### src/rtl/ifft_pkg.sv
// Shared types and constants for the iterative inverse FFT: FSM states, index helpers
// and the Q15 twiddle ROM (generated for a 16-point transform).
package ifft_pkg;

    typedef enum logic [1:0] {IDLE, LOAD, COMP, OUT} state_t;

    localparam int ROM_N = 16;
    localparam int TW_W  = 16;

    // cos/sin(2*pi*k/16), k = 0..7; the unit entries are clipped to 0x7FFF
    localparam logic signed [TW_W-1:0] COS_ROM [ROM_N/2] = '{
        16'sd32767, 16'sd30274, 16'sd23170, 16'sd12540,
        16'sd0, -16'sd12540, -16'sd23170, -16'sd30274
    };
    localparam logic signed [TW_W-1:0] SIN_ROM [ROM_N/2] = '{
        16'sd0, 16'sd12540, 16'sd23170, 16'sd30274,
        16'sd32767, 16'sd30274, 16'sd23170, 16'sd12540
    };

    function automatic int log2n(input int n);
        int r;
        r = 0;
        for (int i = 0; i < 31; i++)
            if ((1 << i) < n) r = i + 1;
        return r;
    endfunction

    function automatic int bit_rev(input int idx, input int bits);
        int r;
        r = 0;
        for (int i = 0; i < bits; i++)
            r = (r << 1) | ((idx >> i) & 1);
        return r;
    endfunction

endpackage

### src/rtl/ifft_bfly.sv
// Combinational radix-2 inverse butterfly with per-stage halving.
// IFFT_ROUND_EN selects round-half-up plus saturation; default is floor truncation.
module ifft_bfly
    import ifft_pkg::*;
#(
    parameter int DATA_WIDTH = 16
) (
    input  logic signed [DATA_WIDTH-1:0] ar,
    input  logic signed [DATA_WIDTH-1:0] ai,
    input  logic signed [DATA_WIDTH-1:0] br,
    input  logic signed [DATA_WIDTH-1:0] bi,
    input  logic signed [TW_W-1:0]       wr,
    input  logic signed [TW_W-1:0]       wi,
    output logic signed [DATA_WIDTH-1:0] new_ar,
    output logic signed [DATA_WIDTH-1:0] new_ai,
    output logic signed [DATA_WIDTH-1:0] new_br,
    output logic signed [DATA_WIDTH-1:0] new_bi
);

    localparam int PW    = DATA_WIDTH + TW_W + 1;
    localparam int SUM_W = DATA_WIDTH + 1;

`ifdef IFFT_ROUND_EN
    localparam logic signed [PW-1:0] MAX_V = PW'((1 <<< (DATA_WIDTH-1)) - 1);
    localparam logic signed [PW-1:0] MIN_V = -MAX_V - PW'(1);

    function automatic logic signed [DATA_WIDTH-1:0] sat(input logic signed [PW-1:0] v);
        if (v > MAX_V) return DATA_WIDTH'(MAX_V);
        if (v < MIN_V) return DATA_WIDTH'(MIN_V);
        return DATA_WIDTH'(v);
    endfunction
`endif

    function automatic logic signed [DATA_WIDTH-1:0] reduce(input logic signed [PW-1:0] p);
`ifdef IFFT_ROUND_EN
        return sat((p + (PW'(1) <<< (DATA_WIDTH-2))) >>> (DATA_WIDTH-1));
`else
        return DATA_WIDTH'(p >>> (DATA_WIDTH-1));
`endif
    endfunction

    function automatic logic signed [DATA_WIDTH-1:0] halve(input logic signed [SUM_W-1:0] s);
`ifdef IFFT_ROUND_EN
        return sat(PW'((s + SUM_W'(1)) >>> 1));
`else
        return DATA_WIDTH'(s >>> 1);
`endif
    endfunction

    logic signed [PW-1:0]         prod_r, prod_i;
    logic signed [DATA_WIDTH-1:0] tr, ti;

    always_comb begin
        prod_r = PW'(br) * PW'(wr) - PW'(bi) * PW'(wi);
        prod_i = PW'(bi) * PW'(wr) + PW'(br) * PW'(wi);
        tr     = reduce(prod_r);
        ti     = reduce(prod_i);
        new_ar = halve(SUM_W'(ar) + SUM_W'(tr));
        new_ai = halve(SUM_W'(ai) + SUM_W'(ti));
        new_br = halve(SUM_W'(ar) - SUM_W'(tr));
        new_bi = halve(SUM_W'(ai) - SUM_W'(ti));
    end

endmodule

### src/rtl/ifft_iter.sv
// Iterative radix-2 inverse FFT: bit-reversed load, one in-place butterfly per cycle, 1/N scaled.
// Optional IFFT_ROUND_EN (in ifft_bfly) switches truncation to rounding with saturation.
module ifft_iter
    import ifft_pkg::*;
#(
    parameter int DATA_WIDTH = 16,
    parameter int N          = 16
) (
    input  logic                         clk,
    input  logic                         rst_n,
    input  logic                         enable,
    input  logic                         start,
    input  logic signed [DATA_WIDTH-1:0] Zr [N],
    input  logic signed [DATA_WIDTH-1:0] Zi [N],
    output logic signed [DATA_WIDTH-1:0] zr [N],
    output logic signed [DATA_WIDTH-1:0] zi [N],
    output logic                         busy,
    output logic                         done
);

    localparam int LOG2N  = log2n(N);
    localparam int SW     = $clog2(LOG2N);
    localparam int JW     = LOG2N - 1;
    localparam int ROM_AW = $clog2(ROM_N / 2);

    state_t                       state;
    logic [SW-1:0]                stage;
    logic [JW-1:0]                bfly;
    logic signed [DATA_WIDTH-1:0] mem_r [N];
    logic signed [DATA_WIDTH-1:0] mem_i [N];
    logic [LOG2N-1:0]             pos, idx_a, idx_b, tw_k;
    logic [ROM_AW-1:0]            rom_idx;
    logic signed [DATA_WIDTH-1:0] new_ar, new_ai, new_br, new_bi;

    // Counter j splits into group (upper bits) and position within the span (lower s bits)
    always_comb begin
        pos     = LOG2N'(bfly) & ((LOG2N'(1) << stage) - LOG2N'(1));
        idx_a   = ((LOG2N'(bfly) - pos) << 1) | pos;
        idx_b   = idx_a | (LOG2N'(1) << stage);
        tw_k    = pos << (LOG2N - 1 - int'(stage));
        rom_idx = ROM_AW'(int'(tw_k) * (ROM_N / N));
    end

    ifft_bfly #(.DATA_WIDTH(DATA_WIDTH)) u_bfly (
        .ar     (mem_r[idx_a]),
        .ai     (mem_i[idx_a]),
        .br     (mem_r[idx_b]),
        .bi     (mem_i[idx_b]),
        .wr     (COS_ROM[rom_idx]),
        .wi     (SIN_ROM[rom_idx]),
        .new_ar (new_ar),
        .new_ai (new_ai),
        .new_br (new_br),
        .new_bi (new_bi)
    );

    always_ff @(posedge clk or negedge rst_n) begin
        if (!rst_n) begin
            state <= IDLE;
            stage <= '0;
            bfly  <= '0;
            busy  <= 1'b0;
            done  <= 1'b0;
            for (int i = 0; i < N; i++) begin
                mem_r[i] <= '0;
                mem_i[i] <= '0;
                zr[i]    <= '0;
                zi[i]    <= '0;
            end
        end else if (enable) begin
            done <= 1'b0;
            case (state)
                IDLE: begin
                    if (start) begin
                        state <= LOAD;
                        busy  <= 1'b1;
                    end
                end
                LOAD: begin
                    for (int i = 0; i < N; i++) begin
                        mem_r[i] <= Zr[LOG2N'(bit_rev(i, LOG2N))];
                        mem_i[i] <= Zi[LOG2N'(bit_rev(i, LOG2N))];
                    end
                    stage <= '0;
                    bfly  <= '0;
                    state <= COMP;
                end
                COMP: begin
                    mem_r[idx_a] <= new_ar;
                    mem_i[idx_a] <= new_ai;
                    mem_r[idx_b] <= new_br;
                    mem_i[idx_b] <= new_bi;
                    if (bfly == JW'(N/2 - 1)) begin
                        bfly <= '0;
                        if (stage == SW'(LOG2N - 1)) state <= OUT;
                        else                         stage <= stage + SW'(1);
                    end else begin
                        bfly <= bfly + JW'(1);
                    end
                end
                OUT: begin
                    for (int i = 0; i < N; i++) begin
                        zr[i] <= mem_r[i];
                        zi[i] <= mem_i[i];
                    end
                    done  <= 1'b1;
                    busy  <= 1'b0;
                    state <= IDLE;
                end
                default: state <= IDLE;
            endcase
        end
    end

endmodule

### config.mk
export PLATFORM = asap7
export DESIGN_NAME = ifft_iter
export DESIGN_NICKNAME = d
export VERILOG_FILES = /design/src/rtl/ifft_pkg.sv /design/src/rtl/ifft_bfly.sv /design/src/rtl/ifft_iter.sv
export SDC_FILE = /design/constraint.sdc
export NUM_CORES = 2
export LEC_CHECK = 0
export ABC_AREA = 1
export BUFFER_PORTS_ARGS = -buffer_cell BUFx2_ASAP7_75t_R
export CORE_AREA = 1 1 52.9 53.1
export CORNER = TC
export DETAILED_ROUTE_END_ITERATION = 12
export DIE_AREA = 0 0 53.9 54.1
export PLACE_DENSITY = 0.8
export SETUP_SLACK_MARGIN = 20.0
export SYNTH_ARGS = -nofsm -noshare
export SYNTH_HDL_FRONTEND = slang
export SYNTH_SLANG_ARGS = --single-unit
### constraint.sdc
# times in ps, capacitances in fF
create_clock -name clk -period 1520 [get_ports clk]
set_input_delay 0 -clock clk [delete_from_list [all_inputs] [get_ports clk]]
set_output_delay 0 -clock clk [all_outputs]
set_load 2 [all_outputs]
==> flow_summary.yaml <==
clock_tree:
  htreeDepth: 2
  clockRootBuffer: "BUFx16f"
  cts.sinks: 1033
  clkLatencyLatePin_ps: 107
  cts_tree: "done"
  cts_buffers: 54
  clkTransAtPathRegs_ps: 21
  clock_path_buffers: 3
timing:
  whs_ps: 8.43
  worstMarginPinSlew_ps: 386
  final-setup-viol-count: 344
  period_minus_slack_ps: 1562
  rsz0062_at_grt: "yes"
  final-hold-violation-count: 0
  worst_slack_ps: -42.0
  period_share: 1.03
  slew_headroom: -0.207
  report.final.slew_viol_count: 137
  max_freq_ghz: 0.640
  fin_skew_ps: 15.7
placed_design:
  dpl.hpwl_um: 45400
  portBuffers: 773
  postPlaceCellArea_um2: 1670
  pre_cts_slack_ps: -47.6
  gp_congestion: 0.747
synthesis:
  yosys-top-cells-area: "DFFASRHQNx1 26%, FAx1 12%, AO21x1 9.2%"
  post_synth_inst_count: 12600
  synth_top_area_frac: 0.262
  syn_area_per_cell_um2: 0.119
  yosysSeqAreaShare: 0.262
  synth_cell_type_count: 44
  synth_ff_type: "DFFASRHQNx1"
  ys_async_sr_fraction: 1.00
  yosys_warnings: 1
  synth_area_leader_cell: "DFFASRHQNx1"
  syn_area_um2: 1500
  ys_ff_latch: 1033
routing:
  m2_length_um: 12600
  wl_per_cell_um: 3.68
  via_count: 143000
  drt_iter0_drc: 5353
  wl_um: 61600
  drtAntennaViolNets: 0
  vias_per_cell: 8.54
  drc_errors: 0
  drt_first_pass_iters: 8
  dr_wl_m4_um: 15400
  dr_wl_m3_um: 27000
die:
  dieArea_um2: 2920
  boundaryPins: 1030
  die_y_um: 54.1
  die_x_um: 53.9
  initial_utilization: 0.557
  core-area_um2: 2690
  row_count: 192
critical_path:
  cp_max_fo: 9
  cp_data_arrival_time_ps: 1644
  critPathLaunchType: "flip-flop"
  cp_common_cell: "FAx1"
  cp-end-kind: "flip-flop"
  path_class: "flip-flop to flip-flop"
  cp_data_required_time_ps: 1602
  slowest_stage: "FAx1"
  slowest_delay_ps: 68
cells_and_area:
  nets: 17500
  drive_gt1_frac: 0.306
  fillers: 11900
  antennaDiodeCount: 0
  postLayoutCellArea_um2: 1820
  area_growth_pct: 21.3
global_routing:
  overflow: 0
  grt_max_degree: 184
  grtUsageTotal: 0.242
  grt_pass1_vias: 124000
  grt_pass1_wl_um: 83100
flow_run:
  max-cap-violations: 0
worst_hold_path:
  hp-class: "input pin to flip-flop"
outcome:
  violations: "slew limit, setup timing"
  status: "complete, but fails checks"
[routing by layer]
metal,vias to the layer above,share of wire,track usage
M1,44200,-,-
M2,72800,0.20,0.449
M3,21400,0.44,0.456
M4,4033,0.25,0.169
M5,474,0.098,0.128
M6,30,0.0069,0.000757
M7,-,0.0024,0.00319
[state kept, by name, indices dropped and copies added (netlist names)]
name / count
busy: 1
mem_i: 256
stage: 2
zi: 256
state: 2
mem_r: 256
bfly: 3
zr: 256
done: 1
[cell type report]
type	instances	area, µm²	share of cell area
flip-flops and latches	1033	392	0.216
multi-input cells	7900	929	0.512
well taps	578	16.9	0.00928
clock buffers	75	27.1	0.0149
repair buffers	3266	277	0.153
tie cells	1033	45.2	0.0249
inverters	2827	125	0.0691
clock inverters	25	3.72	0.00205
[critical path: cells and delay by family, from the launching register on]
kind	cells	cell delay, ps
buffers and inverters	22	489
and+or+nand+nor	15	303
xor gates and xnor gates	2	76
adders and majority gates	8	410
AOI/OAI and AO/OA	8	167
DFF	1	62
[timing repair]
action,CTS,global route
setup buffers,70,95
gates resized for setup,92,149
setup endpoints to repair,403,460
endpoints found under the hold margin,682,0
gates cloned,3,4
pin swaps,139,233
hold buffers,1215,0
[cell usage after synthesis (all sizes together), types with 140 or more instances]
| library cell | number |
|---|---|
| INV | 2827 |
| AO21 | 1577 |
| DFFASRHQN | 1033 |
| NOR2 | 906 |
| FA | 856 |
| BUF | 792 |
| NAND2 | 643 |
| OAI21 | 589 |
| AND3 | 547 |
| XOR2 | 538 |
| AOI21 | 493 |
| AND2 | 347 |
| OA21 | 316 |
| AO32 | 213 |
| AO22 | 188 |
| AO221 | 140 |
[cell usage in the layout, fill, tap and decap left out, types with 93 or more instances in the layout]
cell type	netlist	final
XOR2x2	538	538
TIEHIx1	1	1033
NOR2x1	896	851
OAI22x1	128	128
AO32x1	213	209
AOI21x1	493	493
AND3x1	547	542
INVx1	2807	2750
AO22x1	188	186
AO21x1	1577	1571
NAND2x1	634	596
AO221x1	140	133
BUFx3	35	1009
BUFx2	739	1979
OAI21x1	589	589
AOI22x1	113	113
BUFx6f	7	233
XNOR2x2	93	93
DFFASRHQNx1	1033	1033
OA21x2	316	316
AND2x2	345	324
FAx1	856	856
[cell families after synthesis]
kind of cell | Yosys count | share of synthesized area
compound gates | 3787 | 0.272
xor+xnor | 631 | 0.0676
fa+ha+maj | 901 | 0.121
buf+inv | 3619 | 0.123
flops | 1033 | 0.262
other cells | 1 | 0.0000292
simple gates | 2581 | 0.156
[final timing paths]
check	start	endpoint	slack, ps	cells after the start
setup / recovery	stage[0]	mem_r[94]	-42	55
hold / removal	Zr[231]	mem_r[119]	8	7
setup reg to reg	stage[0]	mem_r[94]	-42	55
hold reg to reg	mem_r[203]	mem_r[203]	60	1
max in group asynchronous	rst_n	zi[138]	1080	9
min in group asynchronous	rst_n	zr[237]	35	6
[per-stage QoR]
stage | utilization | TNS (ps) | cells
5_1_grt | 0.676 | -18772 | 16700
2_1_floorplan | - | 0 | 13600
6_report | 0.676 | -6954 | 16700
4_1_cts | 0.669 | 0 | 16600
3_3_place_gp | 0.620 | -2309 | 15200
3_5_place_dp | 0.620 | -8619 | 15200
Power is left out: the tool's default activity adds up to more than one toggle a clock period on the data nets, which glitch-free logic cannot reach.
